### config.mk
export PLATFORM = ihp-sg13g2
export DESIGN_NAME = thr_ycbcr_multi
export DESIGN_NICKNAME = d
export VERILOG_FILES = /design/src/rtl/thr_ycbcr_multi.sv
export SDC_FILE = /design/constraint.sdc
export NUM_CORES = 1
export LEC_CHECK = 0
export ABC_AREA = 1
export BUFFER_PORTS_ARGS = -buffer_cell sg13g2_buf_4
export CORE_MARGIN = 20
export CORE_UTILIZATION = 45
export DETAILED_ROUTE_END_ITERATION = 6
export GPL_TIMING_DRIVEN = 0
export PLACE_DENSITY = 0.74
export SYNTH_ARGS = -nofsm -noshare
export SYNTH_HDL_FRONTEND = slang
export SYNTH_SLANG_ARGS = --single-unit
export TNS_END_PERCENT = 20
### constraint.sdc
create_clock -name clk -period 2.2 [get_ports clk]
set_input_delay 0.33 -clock clk [delete_from_list [all_inputs] [get_ports clk]]
set_output_delay 0.33 -clock clk [all_outputs]
set_load 0.05 [all_outputs]
### src/rtl/thr_ycbcr_multi.sv
// thr_ycbcr_multi: several independent YCbCr threshold windows with a
// one-cycle registered hit mask and saturating per-window hit counters
// that are snapshotted at every frame start.
module thr_ycbcr_multi #(
  parameter int         NUM_WIN    = 4,
  parameter int         CNT_W      = 22,
  parameter bit         VS_POL     = 1'b1,
  parameter logic [7:0] DEF_Y_MIN  = 8'd50,
  parameter logic [7:0] DEF_Y_MAX  = 8'd200,
  parameter logic [7:0] DEF_CB_MIN = 8'd133,
  parameter logic [7:0] DEF_CB_MAX = 8'd173,
  parameter logic [7:0] DEF_CR_MIN = 8'd77,
  parameter logic [7:0] DEF_CR_MAX = 8'd127
) (
  input  logic                     clk,
  input  logic                     rst,
  input  logic [23:0]              in_data,
  input  logic                     in_hs,
  input  logic                     in_vs,
  input  logic                     in_de,
  input  logic                     cfg_we,
  input  logic [5:0]               cfg_addr,
  input  logic [7:0]               cfg_wdata,
  output logic [NUM_WIN-1:0]       thr_data,
  output logic                     thr_de,
  output logic                     thr_hs,
  output logic                     thr_vs,
  output logic                     cnt_valid,
  output logic [NUM_WIN*CNT_W-1:0] cnt_data
);

  localparam int               NUM_FLD = 6;
  localparam logic [CNT_W-1:0] CNT_MAX = {CNT_W{1'b1}};
  localparam logic [CNT_W-1:0] CNT_ONE = {{(CNT_W-1){1'b0}}, 1'b1};

  // Reset value of threshold field fld (0..5 = Ymin,Ymax,Cbmin,Cbmax,Crmin,Crmax)
  function automatic logic [7:0] def_thr(input logic [2:0] fld);
    case (fld)
      3'd0:    def_thr = DEF_Y_MIN;
      3'd1:    def_thr = DEF_Y_MAX;
      3'd2:    def_thr = DEF_CB_MIN;
      3'd3:    def_thr = DEF_CB_MAX;
      3'd4:    def_thr = DEF_CR_MIN;
      3'd5:    def_thr = DEF_CR_MAX;
      default: def_thr = 8'd0;
    endcase
  endfunction

  logic [7:0]       shadow_r [NUM_WIN][NUM_FLD];
  logic [7:0]       active_r [NUM_WIN][NUM_FLD];
  logic [CNT_W-1:0] cnt_r    [NUM_WIN];
  logic             vs_q_r;
  logic             vs_armed_r;
  logic             frame_start_s;
  logic             cfg_ok_s;
  logic [NUM_WIN-1:0] hit_s;
  logic [7:0]       y_s;
  logic [7:0]       cb_s;
  logic [7:0]       cr_s;

  assign y_s  = in_data[23:16];
  assign cb_s = in_data[15:8];
  assign cr_s = in_data[7:0];

  // vs_armed_r keeps a vs that is already active when reset releases from
  // looking like a fresh edge against the reset value of vs_q_r.
  assign frame_start_s = (in_vs == VS_POL) && (vs_q_r != VS_POL) && vs_armed_r;
  assign cfg_ok_s      = cfg_we && (int'(cfg_addr[5:3]) < NUM_WIN) && (cfg_addr[2:0] <= 3'd5);

  // Inclusive range test of the current pixel against each window's active set
  always_comb begin
    hit_s = '0;
    for (int k = 0; k < NUM_WIN; k++) begin
      hit_s[k] = in_de
        && (y_s  >= active_r[k][0]) && (y_s  <= active_r[k][1])
        && (cb_s >= active_r[k][2]) && (cb_s <= active_r[k][3])
        && (cr_s >= active_r[k][4]) && (cr_s <= active_r[k][5]);
    end
  end

  // Registered vs copy for frame-start edge detection
  always_ff @(posedge clk) begin
    if (rst) begin
      vs_q_r     <= ~VS_POL;
      vs_armed_r <= 1'b0;
    end else begin
      vs_q_r <= in_vs;
      if (in_vs != VS_POL) begin
        vs_armed_r <= 1'b1;
      end
    end
  end

  // Shadow threshold writes and shadow-to-active transfer at frame start
  always_ff @(posedge clk) begin
    if (rst) begin
      for (int k = 0; k < NUM_WIN; k++) begin
        for (int f = 0; f < NUM_FLD; f++) begin
          shadow_r[k][f] <= def_thr(3'(f));
          active_r[k][f] <= def_thr(3'(f));
        end
      end
    end else begin
      for (int k = 0; k < NUM_WIN; k++) begin
        for (int f = 0; f < NUM_FLD; f++) begin
          if (cfg_ok_s && (cfg_addr[5:3] == 3'(k)) && (cfg_addr[2:0] == 3'(f))) begin
            shadow_r[k][f] <= cfg_wdata;
          end
          if (frame_start_s) begin
            active_r[k][f] <= shadow_r[k][f];
          end
        end
      end
    end
  end

  // Saturating hit counters, snapshot into cnt_data at each frame start
  always_ff @(posedge clk) begin
    if (rst) begin
      cnt_valid <= 1'b0;
      cnt_data  <= '0;
      for (int k = 0; k < NUM_WIN; k++) begin
        cnt_r[k] <= '0;
      end
    end else begin
      cnt_valid <= frame_start_s;
      for (int k = 0; k < NUM_WIN; k++) begin
        if (frame_start_s) begin
          cnt_data[k*CNT_W +: CNT_W] <= cnt_r[k];
          cnt_r[k] <= hit_s[k] ? CNT_ONE : '0;
        end else if (hit_s[k] && (cnt_r[k] != CNT_MAX)) begin
          cnt_r[k] <= cnt_r[k] + CNT_ONE;
        end
      end
    end
  end

  // One-cycle registered mask and sync outputs
  always_ff @(posedge clk) begin
    if (rst) begin
      thr_data <= '0;
      thr_de   <= 1'b0;
      thr_hs   <= 1'b0;
      thr_vs   <= 1'b0;
    end else begin
      thr_data <= hit_s;
      thr_de   <= in_de;
      thr_hs   <= in_hs;
      thr_vs   <= in_vs;
    end
  end

endmodule
### ihp-sg13g2_excerpts/config.mk
# Some lines of ihp-sg13g2/config.mk
# A value set with ?= is a default, which the design's own settings replace.
export DONT_USE_CELLS += \
sg13g2_lgcp_1 \
sg13g2_sighold \
sg13g2_slgcp_1 \
sg13g2_dfrbp_2
export CORE_MARGIN ?= 17.5
export PLACE_DENSITY ?= 0.65
export MIN_ROUTING_LAYER    ?= Metal2
export MAX_ROUTING_LAYER    ?= Metal5
### ihp-sg13g2_excerpts/tech.lef
# Some lines of ihp-sg13g2/lef/sg13g2_tech.lef
LAYER Metal1
  TYPE ROUTING ;
  DIRECTION HORIZONTAL ;
  PITCH 0.42 ;
  WIDTH 0.16 ;
END Metal1
LAYER Metal2
  TYPE ROUTING ;
  DIRECTION VERTICAL ;
  PITCH 0.48 ;
  WIDTH 0.20 ;
END Metal2
LAYER Metal3
  TYPE ROUTING ;
  DIRECTION HORIZONTAL ;
  PITCH 0.42 ;
  WIDTH 0.20 ;
END Metal3
LAYER Metal4
  TYPE ROUTING ;
  DIRECTION VERTICAL ;
  PITCH 0.48 ;
  WIDTH 0.20 ;
END Metal4
LAYER Metal5
  TYPE ROUTING ;
  DIRECTION HORIZONTAL ;
  PITCH 0.42 ;
  WIDTH 0.20 ;
END Metal5
# Some lines of ihp-sg13g2/lef/sg13g2_stdcell.lef
SITE CoreSite
  CLASS CORE ;
  SIZE 0.48 BY 3.78 ;
END CoreSite
### ihp-sg13g2_excerpts/setRC.tcl
# Some lines of ihp-sg13g2/setRC.tcl
# kohm/um and pF/um, for estimates until the routed wires are extracted.
set_layer_rc -layer Metal2 -resistance 2.53519E-03 -capacitance 1.69121E-04
set_layer_rc -layer Metal3 -resistance 1.54329E-03 -capacitance 1.82832E-04
set_layer_rc -layer Metal4 -resistance 6.31424E-04 -capacitance 1.66454E-04
set_layer_rc -layer Metal5 -resistance 6.84051E-04 -capacitance 8.57431E-05
set_wire_rc -signal -resistance 2.07259E-03 -capacitance 1.73072E-04
set_wire_rc -clock -resistance 2.48603E-03 -capacitance 1.44812E-04
### ihp-sg13g2_excerpts/cells.lib
/* Parts of the Liberty data used for synthesis and timing (excerpt, values as in the source). It
   holds, for a selection of cell families, the type with the most instances after synthesis (run
   1). Some cells of the worst setup path after synthesis (run 1) are included. Delay tables are
   given for some arcs of that path, cut to the rows and columns near its slews and loads.
   Everything else is left out. */
/* ihp-sg13g2/lib/sg13g2_stdcell_typ_1p20V_25C.lib */
library (sg13g2_stdcell_typ_1p20V_25C) {
  delay_model : table_lookup;
  capacitive_load_unit (1,pf);
  leakage_power_unit : "1pW";
  time_unit : "1ns";
  voltage_unit : "1V";
  nom_temperature : 25;
  nom_voltage : 1.2;
  operating_conditions (sg13g2_stdcell_typ_1p20V_25C) {
    process : 1;
    temperature : 25;
    voltage : 1.2;
  }
  lu_table_template (TIMING_DELAY_7x7ds1) {
    variable_1 : input_net_transition;
    variable_2 : total_output_net_capacitance;
  }
  cell (sg13g2_buf_2) {
    area : 9.072;
    pin (X) {
      direction : "output";
      function : "A";
      max_capacitance : 0.6;
      timing () {
        related_pin : "A";
        timing_sense : positive_unate;
        timing_type : combinational;
        cell_fall (TIMING_DELAY_7x7ds1) {
          index_1 ("0.0186, 0.0966");
          index_2 ("0.001, 0.0468");
          values ( \
            "0.0610477, 0.122568", \
            "0.0973287, 0.160149" \
          );
        }
      }
    }
    pin (A) {
      direction : "input";
      capacitance : 0.00261926;
      rise_capacitance : 0.002663;
      fall_capacitance : 0.00257552;
    }
  }
  cell (sg13g2_dfrbpq_1) {
    area : 48.9888;
    cell_leakage_power : 510.516;
    pin (Q) {
      direction : "output";
      function : "IQ";
      max_capacitance : 0.3;
      timing () {
        related_pin : "CLK";
        timing_sense : non_unate;
        timing_type : rising_edge;
        cell_rise (TIMING_DELAY_7x7ds1) {
          index_1 ("0.0186, 0.0966");
          index_2 ("0.001, 0.0234");
          values ( \
            "0.156312, 0.221556", \
            "0.193883, 0.259702" \
          );
        }
      }
    }
    pin (CLK) {
      direction : "input";
      capacitance : 0.00276968;
      rise_capacitance : 0.00296935;
      fall_capacitance : 0.00253673;
    }
    pin (D) {
      direction : "input";
      capacitance : 0.00141962;
      rise_capacitance : 0.00140953;
      fall_capacitance : 0.00142972;
    }
    pin (RESET_B) {
      direction : "input";
      capacitance : 0.00508666;
      rise_capacitance : 0.00509659;
      fall_capacitance : 0.00507838;
    }
    ff (IQ,IQN) {
      clear : "RESET_B'";
      clocked_on : "CLK";
      next_state : "D";
    }
  }
  cell (sg13g2_inv_1) {
    area : 5.4432;
    cell_leakage_power : 63.0032;
    pin (Y) {
      direction : "output";
      function : "!(A)";
      max_capacitance : 0.3;
    }
    pin (A) {
      direction : "input";
      capacitance : 0.00286745;
      rise_capacitance : 0.0029192;
      fall_capacitance : 0.00281571;
    }
  }
  cell (sg13g2_nand2_1) {
    area : 7.2576;
    cell_leakage_power : 81.2456;
    pin (Y) {
      direction : "output";
      function : "!(A*B)";
      max_capacitance : 0.3;
      timing () {
        related_pin : "A";
        timing_sense : negative_unate;
        timing_type : combinational;
        cell_rise (TIMING_DELAY_7x7ds1) {
          index_1 ("0.0186, 0.0966");
          index_2 ("0.001, 0.0234, 0.039");
          values ( \
            "0.022718, 0.0868603, 0.130096", \
            "0.0437056, 0.129513, 0.174291" \
          );
        }
      }
    }
    pin (A) {
      direction : "input";
      capacitance : 0.00288593;
      rise_capacitance : 0.00292764;
      fall_capacitance : 0.00284422;
    }
    pin (B) {
      direction : "input";
      capacitance : 0.00297812;
      rise_capacitance : 0.00309603;
      fall_capacitance : 0.0028602;
    }
  }
  cell (sg13g2_nand2_2) {
    area : 10.8864;
    pin (Y) {
      direction : "output";
      function : "!(A*B)";
      max_capacitance : 0.6;
      timing () {
        related_pin : "A";
        timing_sense : negative_unate;
        timing_type : combinational;
        cell_rise (TIMING_DELAY_7x7ds1) {
          index_1 ("0.0186, 0.0966, 0.174");
          index_2 ("0.001, 0.0468");
          values ( \
            "0.0204448, 0.0866931", \
            "0.0389719, 0.129352", \
            "0.0479238, 0.162963" \
          );
        }
      }
    }
    pin (A) {
      direction : "input";
      capacitance : 0.00559162;
      rise_capacitance : 0.00568422;
      fall_capacitance : 0.00549903;
    }
    pin (B) {
      direction : "input";
      capacitance : 0.00571313;
      rise_capacitance : 0.00595231;
      fall_capacitance : 0.00547395;
    }
  }
  cell (sg13g2_nand3_1) {
    area : 9.072;
    pin (Y) {
      direction : "output";
      function : "!(A*B*C)";
      max_capacitance : 0.3;
      timing () {
        related_pin : "A";
        timing_sense : negative_unate;
        timing_type : combinational;
        cell_fall (TIMING_DELAY_7x7ds1) {
          index_1 ("0.0186, 0.0966");
          index_2 ("0.001, 0.0234");
          values ( \
            "0.0439296, 0.180243", \
            "0.0694206, 0.217081" \
          );
        }
      }
    }
    pin (A) {
      direction : "input";
      capacitance : 0.00287977;
      rise_capacitance : 0.00291574;
      fall_capacitance : 0.0028438;
    }
    pin (B) {
      direction : "input";
      capacitance : 0.00300949;
      rise_capacitance : 0.00311491;
      fall_capacitance : 0.00290407;
    }
    pin (C) {
      direction : "input";
      capacitance : 0.00297917;
      rise_capacitance : 0.00310025;
      fall_capacitance : 0.00285809;
    }
  }
  cell (sg13g2_nor2_2) {
    area : 10.8864;
    pin (Y) {
      direction : "output";
      function : "!(A+B)";
      max_capacitance : 0.3;
      timing () {
        related_pin : "B";
        timing_sense : negative_unate;
        timing_type : combinational;
        cell_rise (TIMING_DELAY_7x7ds1) {
          index_1 ("0.0186, 0.0966");
          index_2 ("0.001, 0.0234");
          values ( \
            "0.0310609, 0.0993172", \
            "0.0515849, 0.133242" \
          );
        }
      }
    }
    pin (A) {
      direction : "input";
      capacitance : 0.00580332;
      rise_capacitance : 0.0057576;
      fall_capacitance : 0.00584904;
    }
    pin (B) {
      direction : "input";
      capacitance : 0.00560432;
      rise_capacitance : 0.00575112;
      fall_capacitance : 0.00545751;
    }
  }
  cell (sg13g2_nor3_2) {
    area : 16.3296;
    pin (Y) {
      direction : "output";
      function : "!(A+B+C)";
      max_capacitance : 0.6;
      timing () {
        related_pin : "C";
        timing_sense : negative_unate;
        timing_type : combinational;
        cell_rise (TIMING_DELAY_7x7ds1) {
          index_1 ("0.0186, 0.0966");
          index_2 ("0.001, 0.0468");
          values ( \
            "0.0462979, 0.253526", \
            "0.0695274, 0.282839" \
          );
        }
      }
    }
    pin (A) {
      direction : "input";
      capacitance : 0.00575969;
      rise_capacitance : 0.00569391;
      fall_capacitance : 0.00582547;
    }
    pin (B) {
      direction : "input";
      capacitance : 0.0057518;
      rise_capacitance : 0.00575015;
      fall_capacitance : 0.00575344;
    }
    pin (C) {
      direction : "input";
      capacitance : 0.00557185;
      rise_capacitance : 0.00574315;
      fall_capacitance : 0.00540054;
    }
  }
  cell (sg13g2_o21ai_1) {
    area : 9.072;
    cell_leakage_power : 126.64;
    pin (Y) {
      direction : "output";
      function : "!((A1+A2)*B1)";
      max_capacitance : 0.3;
    }
    pin (A1) {
      direction : "input";
      capacitance : 0.00337155;
      rise_capacitance : 0.00346418;
      fall_capacitance : 0.00327892;
    }
    pin (A2) {
      direction : "input";
      capacitance : 0.0033406;
      rise_capacitance : 0.00352754;
      fall_capacitance : 0.00315366;
    }
    pin (B1) {
      direction : "input";
      capacitance : 0.00320963;
      rise_capacitance : 0.00329962;
      fall_capacitance : 0.00311964;
    }
  }
}
* The excerpt's cells in the synthesized netlist (run 1) *
instances and area
  library cell      count  area of all instances (um^2)
  dfrbpq_1          569    27874.6
  nand2_1           552    4006.2
  inv_1             457    2487.5
  o21ai_1           420    3810.2
  nand3_1           120    1088.6
  buf_2             17     154.2
  nor3_2            13     212.3
  nand2_2           12     130.6
  nor2_2            7      76.2
  other types (22)  747    7404.0
  total             2914   47244.6

* Cell delays on the worst setup path before layout (run 1) *
Ideal clock, no wire load.

launch
  path type = register to register
  clock arrival at the launching flip-flop = 0.0000 ns

arcs
  library cell  pins    edges       slew at the input (ns)  fanout  load (pF)  arc delay (ns)
  dfrbpq_1      CLK->Q  rise->rise  0.0000                  1       0.0087     0.1698
  buf_8         A->X    rise->rise  0.0467                  5       0.0210     0.0774
  nand2_2       A->Y    rise->fall  0.0253                  2       0.0105     0.0509
  nor2_2        B->Y    fall->rise  0.0489                  2       0.0108     0.0712
  nand2_2       A->Y    rise->fall  0.0667                  2       0.0105     0.0642
  nor2_2        B->Y    fall->rise  0.0514                  3       0.0110     0.0727
  nand3_1       A->Y    rise->fall  0.0679                  1       0.0026     0.0702
  buf_2         A->X    fall->fall  0.0550                  4       0.0159     0.0981
  nor3_2        C->Y    fall->rise  0.0382                  5       0.0169     0.1247
  nand4_1       A->Y    rise->fall  0.1421                  1       0.0026     0.1078
  buf_2         A->X    fall->fall  0.0860                  3       0.0136     0.1097
  nor3_2        C->Y    fall->rise  0.0359                  5       0.0169     0.1239
  nand4_1       A->Y    rise->fall  0.1420                  1       0.0026     0.1078
  buf_2         A->X    fall->fall  0.0860                  3       0.0136     0.1096
  nor3_2        C->Y    fall->rise  0.0359                  4       0.0139     0.1104
  nand4_1       A->Y    rise->fall  0.1241                  1       0.0026     0.1033
  buf_2         A->X    fall->fall  0.0830                  3       0.0116     0.1055
  nand2_2       A->Y    fall->rise  0.0330                  3       0.0203     0.0537
  buf_8         A->X    rise->rise  0.0590                  10      0.0292     0.0866
  nand3_1       A->Y    rise->fall  0.0297                  1       0.0028     0.0589
  nand2_1       A->Y    fall->rise  0.0572                  1       0.0014     0.0345

end of the path
  data arrival time = 1.9107 ns
  required time = 2.0816 ns
  setup slack = 0.1708 ns

==> flow_metrics.env, run 1 <==
export IMPL_row_count=85
export IMPL_antenna_cells=0
export IMPL_clock_latency_ns=0.34
export IMPL_ios=140
export IMPL_p_per_area_nw_per_um2=411
export IMPL_endpoint_kind="register"
export IMPL_skew_ns=0.00951
export IMPL_drc=0
export IMPL_netlist_instances=2914
export IMPL_synth_area_leaders="dfrbpq_1 59%, nand2_1 8.5%, o21ai_1 8.1%"
export IMPL_final_area_um2=59500
export IMPL_leakagePower_nw=3150
export IMPL_hold_violations=0
export IMPL_cts_htree_levels=4
export IMPL_drt_initial_drc_count=1382
export IMPL_holdWs_ns=0.144
export IMPL_crit_path_cell_trace="nand2_2, nor3_2, nand4_1, buf_2, nor3_2, nand4_1, buf_2, nor3_2, nand4_1, buf_2, nor3_2, nand4_1, buf_2, buf_8, nand2_2, buf_8, buf_8, buf_4, nand3_1, nand2_1"
export IMPL_dp_hpwl_um=85300
export IMPL_synth_most_common_cell="dfrbpq_1"
export IMPL_synth_area_um2=47300
export IMPL_grt_pass1_wl_um=163000
export IMPL_max_freq_mhz=457
export IMPL_status="finished, violations left"
export IMPL_finalCritPeriodShare_pct=99.5
export IMPL_gp_congestion=0.513
export IMPL_min_path_type="in2reg"
export IMPL_maxSlewViolCount=0
export IMPL_violations="max-fanout violations"
export IMPL_utilization_pct=57.3
export IMPL_cap_violations=0
export IMPL_critPathMaxFanout=8
export IMPL_slew_headroom_pct=80.7
export IMPL_via_count=22400
export IMPL_die_w_um=364
export IMPL_io_buffer_count=116
export IMPL_drv_fanout=1
export IMPL_tightest_slew_ns=0.484
export IMPL_die_area_um2=133000
export IMPL_start_kind="register"
export IMPL_taps=0
export IMPL_cts_tree="built"
export IMPL_track_usage_pct=10.8
export IMPL_setup_ws_ns=0.0110
export IMPL_multi_input_area_um2=15100
export IMPL_dp_cells=3733
export IMPL_irDropWorstVdd_uv=16600
export IMPL_fillers=5423
export IMPL_finalSetupViolCount=0
export IMPL_seqCellArea_um2=27900
export IMPL_min_period_ns=2.19
export IMPL_syn_avg_cell_area_um2=16.2
export IMPL_cts_root_buf="buf_16"
export IMPL_finalWirelength_um=111000
export IMPL_initial_core_util_pct=45.5
export IMPL_final_nets=3943
export IMPL_synth_seq_area_share_pct=59.0
export IMPL_clk_pin_slew_ns=0.02
export IMPL_grt_max_degree=17
export IMPL_yosysTopAreaCell="dfrbpq_1"
export IMPL_synth_top_area_share_pct=59.0
export IMPL_clkSinkCount=569
export IMPL_synthDistinctLibCells=31
export IMPL_netlist_top_cells_count="569 x dfrbpq_1, 552 x nand2_1, 457 x inv_1"
export IMPL_synth_main_ff_cell="dfrbpq_1"
export IMPL_grt_pass1_vias=22000
export IMPL_ctsHoldBuffers=0
export IMPL_dp_slack_ns=-0.912
export IMPL_fin_cells=3907
export IMPL_rsz0062_at_grt="true"
export IMPL_arrival_ns=2.40
export IMPL_antenna_found_initial=0
export IMPL_routedWlPerCell_um=28.3
export IMPL_yosys_register_bits=569
export IMPL_die_h_um=364
export IMPL_layout_area_overhead_vs_synth_pct=26.0
export IMPL_cts_buffers=89
export IMPL_drt_first_pass_iters=5
export IMPL_worstPathRequired_ns=2.41
export IMPL_drive_gt1_share_pct=9.73
export IMPL_antenna_left=0
export IMPL_slowest_stage="dfrbpq_2"
export IMPL_viasPerCell=5.72
export IMPL_overflow=0
export IMPL_yosysWarnings=1
export IMPL_dpl_instance_area_um2=54000
export IMPL_coreArea_um2=104000
export IMPL_critPathKind="reg2reg"
export IMPL_max_stage_delay_ns=0.19
export IMPL_clock_path_buffers=3
## metal layers
metal / GRT usage (%) / wire [µm]
Metal3: 17.1 / 48800
Metal2: 26.3 / 55100
Metal5: 0.0231 / 141
Metal4: 0.610 / 6480
## stage by stage
step                      TNS [ns]  total power, mW
final                            0             24.4
after global routing         -2.29             25.0
after CTS                  -0.0907             24.4
after detailed placement   -125.16             14.8
after global placement      -76.43             14.7
after floorplan                  0             14.4
## state kept, by name, indices dropped and copies added (netlist names)
name / count
active_r: 192
cnt_data: 88
cnt_r: 88
cnt_valid: 1
shadow_r: 192
thr_data: 4
thr_de: 1
thr_hs: 1
thr_vs: 1
vs_armed_r: 1
## power breakdown
group	switching [mW]	internal, mW
logic	0.733	0.245
registers	0.0399	13.8
clock network	3.19	6.46
## what timing repair did
item | in CTS | in global routing
gates resized for setup | 67 | 66
setup buffers | 48 | 31
pin swaps | 28 | 33
cloned | 0 | 0
setup endpoints to repair | 195 | 205
## worst max-delay path, delay by kind of cell (launching register included)
family | cells | cell delay (ns)
buf+inv | 8 | 0.79
flops | 1 | 0.19
simple gates | 12 | 1.11
## worst paths after layout
kind	cells after the start	slack (ns)	start	end
setup / recovery	20	0.01	cnt_r[0][45]	cnt_r[0][57]
setup reg to reg	20	0.01	cnt_r[0][45]	cnt_r[0][57]
hold reg to reg	2	0.29	shadow_r[3][28]	active_r[3][28]
hold / removal	2	0.14	in_hs	thr_hs
## placed cells by master, fill, tap and decap left out, types with 10 or more instances in the layout
master	instances
tiehi	569
dfrbpq_1	559
nand2_1	539
inv_1	446
o21ai_1	420
buf_1	347
a22oi_1	255
buf_4	133
nand3_1	120
buf_16	101
nor2_1	75
buf_2	48
xnor2_1	46
a21oi_1	36
nand4_1	35
nand2_2	25
nor3_2	18
buf_8	17
nor2b_1	15
nor2_2	13
a21o_1	13
inv_2	12
nand2b_1	12
a221oi_1	10
dfrbpq_2	10
## kinds of logic (layout without fill, tap and decap cells)
family | count (synthesis) | after routing | synth area share [%]
xor+xnor | 47 | 47 | 1.44
compound gates | 735 | 735 | 15.3
buf+inv | 680 | 1105 | 9.22
flops | 569 | 569 | 59.0
other cells | 1 | 569 | 0.0154
mux | 3 | 3 | 0.115
simple gates | 879 | 879 | 14.9
## cell type report
| cell class | instances | area share (%) |
|---|---|---|
| inverter | 458 | 4.23 |
| sequential | 569 | 46.8 |
| multi-input combinational | 1664 | 25.4 |
| tie | 569 | 6.94 |
| clock inverter | 1 | 0.00914 |
| buffer | 220 | 3.12 |
| timing repair buffer | 328 | 5.98 |
| clock buffer | 98 | 7.47 |
Power figures use the tool's default switching activity.
==> inputs of run 2 (changes only) <==
==> constraint.sdc (replaced) <==
create_clock -name clk -period 2.3 [get_ports clk]
set_input_delay 0.345 -clock clk [delete_from_list [all_inputs] [get_ports clk]]
set_output_delay 0.345 -clock clk [all_outputs]
set_load 0.05 [all_outputs]
==> run 2 against run 1 <==
Net effect: the flow still finishes with violations (max-fanout violations); global-route usage is 0.065 points lower; clock power is 4.5% lower; final cell count decreased by 0.59%; highest routed layer unchanged.
==> flow_metrics.env, run 2 (synthesized netlist as in run 1, its figures left out) <==
export IMPL_cts_htree_levels=4
export IMPL_irDropWorstVdd_uv=15800
export IMPL_initial_core_util_pct=45.5
export IMPL_status="finished, violations left"
export IMPL_path_delay_family="buffers and inverters"
export IMPL_violations="max-fanout violations"
export IMPL_cap_violations=0
export IMPL_ios=140
export IMPL_final_nets=3920
export IMPL_io_buffer_count=116
export IMPL_overflow=0
export IMPL_clk_pin_slew_ns=0.02
export IMPL_setup_tns_ns=0
export IMPL_grt_use_metal4_pct=0.524
export IMPL_ctsHoldBuffers=0
export IMPL_min_period_ns=2.24
export IMPL_drive_gt1_share_pct=9.35
export IMPL_clkSinkCount=569
export IMPL_skew_ns=0.00942
export IMPL_drt_initial_drc_count=1403
export IMPL_die_area_um2=133000
export IMPL_layout_common_cells="569 x tiehi, 561 x dfrbpq_1, 541 x nand2_1"
export IMPL_drc=0
export IMPL_use_metal3_pct=17.0
export IMPL_reg2reg_depth=20
export IMPL_top_usage_layer="Metal2"
export IMPL_drv_fanout=1
export IMPL_cts_buffers=89
export IMPL_slew_headroom_pct=80.9
export IMPL_cts_tree="built"
export IMPL_arrival_ns=2.46
export IMPL_maxSlewViolCount=0
export IMPL_row_count=85
export IMPL_r2r_start="cnt_r[0][44]"
export IMPL_track_usage_pct=10.7
export IMPL_coreArea_um2=104000
export IMPL_p_per_area_nw_per_um2=395
export IMPL_die_h_um=364
export IMPL_fillers=5460
export IMPL_tightest_slew_ns=0.479
export IMPL_drt_first_pass_iters=5
export IMPL_critical_path_most_common_cell="nand2_1"
export IMPL_clock_path_buffers=3
export IMPL_via_count=22400
export IMPL_finalCritPeriodShare_pct=97.3
export IMPL_grt_max_degree=17
export IMPL_critPathKind="in2reg"
export IMPL_routedWlPerCell_um=28.4
export IMPL_taps=0
export IMPL_endpoint_kind="register"
export IMPL_grt_pass1_vias=21900
export IMPL_rsz0062_at_grt="true"
export IMPL_die_w_um=364
export IMPL_min_path_type="in2reg"
export IMPL_grt_pass1_wl_um=162000
export IMPL_start_kind="primary input"
export IMPL_critPathLaunch="in_data[1]"
export IMPL_finalSetupViolCount=0
export IMPL_cts_root_buf="buf_16"
export IMPL_viasPerCell=5.76
export IMPL_crit_path_cell_trace="buf_2, inv_1, buf_1, buf_4, nand2_1, a221oi_1, o21ai_1, nand2_1, nand2_1, nand2_1, a22oi_1, nor3_2, nand3_1, buf_1, nor2_2, buf_1, buf_2, nand3_1, nand2_1"
export IMPL_antenna_found_initial=0
export IMPL_grtUsagemetal2_pct=26.2
export IMPL_leakagePower_nw=3160
export IMPL_antenna_left=0
export IMPL_clock_latency_ns=0.34
export IMPL_hold_violations=0
export IMPL_slowest_stage="nand3_1"
export IMPL_antenna_cells=0
export IMPL_max_stage_delay_ns=0.21
export IMPL_gp_congestion=0.513
export IMPL_final_common_cell="tiehi"
export IMPL_holdWs_ns=0.160
export IMPL_holdCritStartpoint="in_hs"
export IMPL_critPathBufInv=7
export IMPL_critPathMaxFanout=8
export IMPL_utilization_pct=57.0
export IMPL_layout_area_overhead_vs_synth_pct=25.3
export IMPL_worstPathRequired_ns=2.52
export IMPL_finalWirelength_um=110000
export IMPL_max_freq_mhz=447
export IMPL_min_path_cells=2
export IMPL_dp_hpwl_um=85300
export IMPL_crit_cells=19
export IMPL_reg_top3="active_r: 192 flops, shadow_r: 192 flops"
[run 2: final timing paths]
path,to,slack [ns]
max,cnt_r[0][20],0.06
min,thr_hs,0.16
max reg2reg,cnt_r[0][57],0.08
min reg2reg,active_r[3][28],0.28
[run 2: cell type report]
| cell class | instances | area, µm² | share of cell area, % |
|---|---|---|---|
| inverter | 458 | 2520 | 4.25 |
| timing repair buffer | 305 | 3260 | 5.51 |
| tie | 569 | 4130 | 6.97 |
| clock inverter | 1 | 5.44 | 0.00919 |
| sequential | 569 | 27900 | 47.1 |
| clock buffer | 98 | 4450 | 7.51 |
| multi-input combinational | 1664 | 15100 | 25.5 |
| buffer | 220 | 1850 | 3.13 |
[run 2: metrics by stage]
stage | setup WS [ns] | power [mW] | instance area (µm²) | std cells
after floorplan | 0.271 | 13.8 | 51400 | 3482
after global placement | -0.545 | 14.1 | 53100 | 3598
after detailed placement | -0.827 | 14.2 | 54000 | 3733
after CTS | -0.0918 | 23.3 | 58700 | 3847
after global routing | -0.0984 | 23.9 | 59200 | 3884
final | 0.0615 | 23.4 | 59200 | 3884
[run 2: what timing repair did]
item / 4_1_cts / 5_1_grt
cloned: 0 / 0
pin swaps: 16 / 29
gates resized for setup: 41 / 60
endpoints found under the setup margin: 147 / 188
setup buffers: 15 / 39
[run 2: where the power goes]
group / internal (mW) / switching [mW]
sequential: 13.2 / 0.0384
combinational: 0.223 / 0.699
clock: 6.18 / 3.04
[run 2: routing by layer]
| metal | vias up | wire length [µm] |
|---|---|---|
| Metal5 | - | 132 |
| Metal4 | 12 | 6800 |
| Metal3 | 790 | 48800 |
| Metal2 | 10200 | 54600 |
| Metal1 | 11400 | - |
[run 2: worst reg2reg max path: stages (launching register included)]
cell and delay (ns):
dfrbpq_2 0.20, nand2_2 0.07, nor3_2 0.10, nand4_1 0.12
buf_2 0.13, nor3_2 0.09, nand4_1 0.11, buf_2 0.11
nor3_2 0.09, nand4_1 0.10, buf_2 0.11, nor3_2 0.11
nand4_1 0.11, buf_2 0.11, buf_4 0.10, nand2_1 0.06
buf_8 0.09, buf_8 0.07, buf_4 0.10, nand3_1 0.09
nand2_1 0.05
==> inputs of run 3 (changes only) <==
--- a/config.mk
+++ b/config.mk
@@ -11,6 +11,7 @@
 export CORE_UTILIZATION = 45
 export DETAILED_ROUTE_END_ITERATION = 6
 export GPL_TIMING_DRIVEN = 0
+export MAX_ROUTING_LAYER = Metal4
 export PLACE_DENSITY = 0.74
 export SYNTH_ARGS = -nofsm -noshare
 export SYNTH_HDL_FRONTEND = slang
==> run 3 against run 2 <==
Net effect: the flow still finishes with violations (max-fanout violations); sequential power hardly changed; clock skew is 0.0030 ns higher; first-iteration DRC count decreased by 1.5%; sequential share of layout area about the same; maximum frequency grew 0.31%; combinational power about the same; power about the same; critical path depth stayed put; worst hold slack got worse by 0.0064 ns; worst setup slack improved by 0.0069 ns; global-route usage rose by 4.1 points; critical path type unchanged.
==> flow_metrics.env, run 3 (synthesized netlist as in run 1, its figures left out) <==
export IMPL_finalWirelength_um=110000
export IMPL_tightest_slew_ns=0.479
export IMPL_final_area_um2=59200
export IMPL_viasPerCell=5.76
export IMPL_antenna_found_initial=0
export IMPL_multi_input_area_um2=15100
export IMPL_cts_root_buf="buf_16"
export IMPL_initial_core_util_pct=45.5
export IMPL_worstPathRequired_ns=2.52
export IMPL_rsz0062_at_grt="true"
export IMPL_start_kind="primary input"
export IMPL_grt_max_degree=17
export IMPL_drv_fanout=1
export IMPL_ios=140
export IMPL_arrival_ns=2.46
export IMPL_max_stage_delay_ns=0.25
export IMPL_cts_htree_levels=4
export IMPL_drt_first_pass_iters=4
export IMPL_seqCellArea_um2=27900
export IMPL_min_period_ns=2.23
export IMPL_routedWlPerCell_um=28.4
export IMPL_crit_path_cell_trace="buf_2, inv_1, buf_1, buf_4, a22oi_1, o21ai_1, o21ai_1, o21ai_1, a21oi_1, nand2b_1, nand2_1, a21oi_1, nand3_1, buf_2, nor2_2, buf_1, buf_2, nand3_1, nand2_1"
export IMPL_die_area_um2=133000
export IMPL_clock_latency_ns=0.34
export IMPL_dp_hpwl_um=85300
export IMPL_drc=0
export IMPL_cap_violations=0
export IMPL_via_count=22400
export IMPL_clkSinkCount=569
export IMPL_critPathMaxFanout=8
export IMPL_cts_buffers=89
export IMPL_antenna_cells=0
export IMPL_critPathKind="in2reg"
export IMPL_gp_congestion=0.636
export IMPL_irDropWorstVdd_uv=15900
export IMPL_track_usage_pct=14.8
export IMPL_clock_path_buffers=3
export IMPL_status="finished, violations left"
export IMPL_finalCritPeriodShare_pct=97.0
export IMPL_io_buffer_count=116
export IMPL_maxSlewViolCount=0
export IMPL_grt_pass1_vias=22000
export IMPL_final_nets=3919
export IMPL_row_count=85
export IMPL_overflow=0
export IMPL_violations="max-fanout violations"
export IMPL_cts_tree="built"
export IMPL_p_per_area_nw_per_um2=395
export IMPL_layout_area_overhead_vs_synth_pct=25.3
export IMPL_die_h_um=364
export IMPL_grt_pass1_wl_um=163000
export IMPL_layout_common_cells="569 x tiehi, 561 x dfrbpq_1, 542 x nand2_1"
export IMPL_taps=0
export IMPL_setup_tns_ns=0
export IMPL_fillers=5456
export IMPL_die_w_um=364
export IMPL_antenna_left=0
export IMPL_reg_top3="active_r: 192 flops, shadow_r: 192 flops"
export IMPL_drt_initial_drc_count=1382
export IMPL_leakagePower_nw=3160
export IMPL_hold_violations=0
export IMPL_dpl_instance_area_um2=54000
export IMPL_skew_ns=0.0124
export IMPL_min_path_type="in2reg"
export IMPL_coreArea_um2=104000
export IMPL_final_common_cell="tiehi"
export IMPL_endpoint_kind="register"
export IMPL_slew_headroom_pct=80.9
export IMPL_finalSetupViolCount=0
export IMPL_clk_pin_slew_ns=0.02
export IMPL_max_freq_mhz=448
export IMPL_slowest_stage="nand3_1"
export IMPL_drive_gt1_share_pct=9.30
[run 3: changes by cell type in the layout (fill, tap and decap cells not counted), sizes merged]
cell / before / now
buf: 623 / 622
[run 3: worst paths after layout]
check | cells after the start | end | slack (ns) | start
worst min-delay path | 2 | thr_hs | 0.15 | in_hs
worst min register to register | 2 | active_r[2][36] | 0.28 | shadow_r[2][36]
worst max-delay path | 19 | cnt_r[0][20] | 0.07 | in_data[1]
worst max register to register | 20 | cnt_r[0][57] | 0.09 | cnt_r[0][44]
[run 3: metal layers]
metal   wire, µm  global-route usage (%)  vias to the layer above  share of wire [%]
Metal1         -                       -                    11400                  -
Metal2     54700                    26.3                    10200                 50
Metal3     48900                    17.1                      781                 44
Metal4      6620                   0.352                        0                6.0
Metal5         0                       -                        -                  0
[run 3: area by class of cell]
cell class | instances | share of cell area (%)
clock buffer | 98 | 7.51
timing repair buffer | 304 | 5.50
buffer | 220 | 3.13
sequential | 569 | 47.1
multi-input combinational | 1664 | 25.5
tie | 569 | 6.98
inverter | 458 | 4.26
clock inverter | 1 | 0.00919
[run 3: what timing repair did]
action,in CTS,in global routing
hold endpoints to repair,0,0
setup buffers,15,38
hold buffers,0,0
setup endpoints to repair,147,188
pin swaps,16,29
gates resized for setup,41,59
[run 3: metrics by stage]
step                      worst slack, ns  hold WS, ns  cells  power [mW]  utilization, %
after floorplan                     0.271        0.267   3482        13.8               -
after CTS                         -0.0918       0.0996   3847        23.3            56.5
final                              0.0684        0.154   3883        23.4            57.0
after global placement             -0.545        0.273   3598        14.1            51.0
after global routing              -0.0955       0.0603   3883        23.9            57.0
after detailed placement           -0.827        0.275   3733        14.2            52.0
[run 3: worst max-delay path: cells and delay by family]
kind / cells / cell delay (ns)
AOI/OAI and AO/OA: 6 / 0.54
buffers and inverters: 7 / 0.87
and+or+nand+nor: 6 / 0.69
[run 3: report_power, final]
group          internal (mW)  switching, mW
clock                   6.18           3.04
combinational          0.223          0.696
sequential              13.2         0.0382
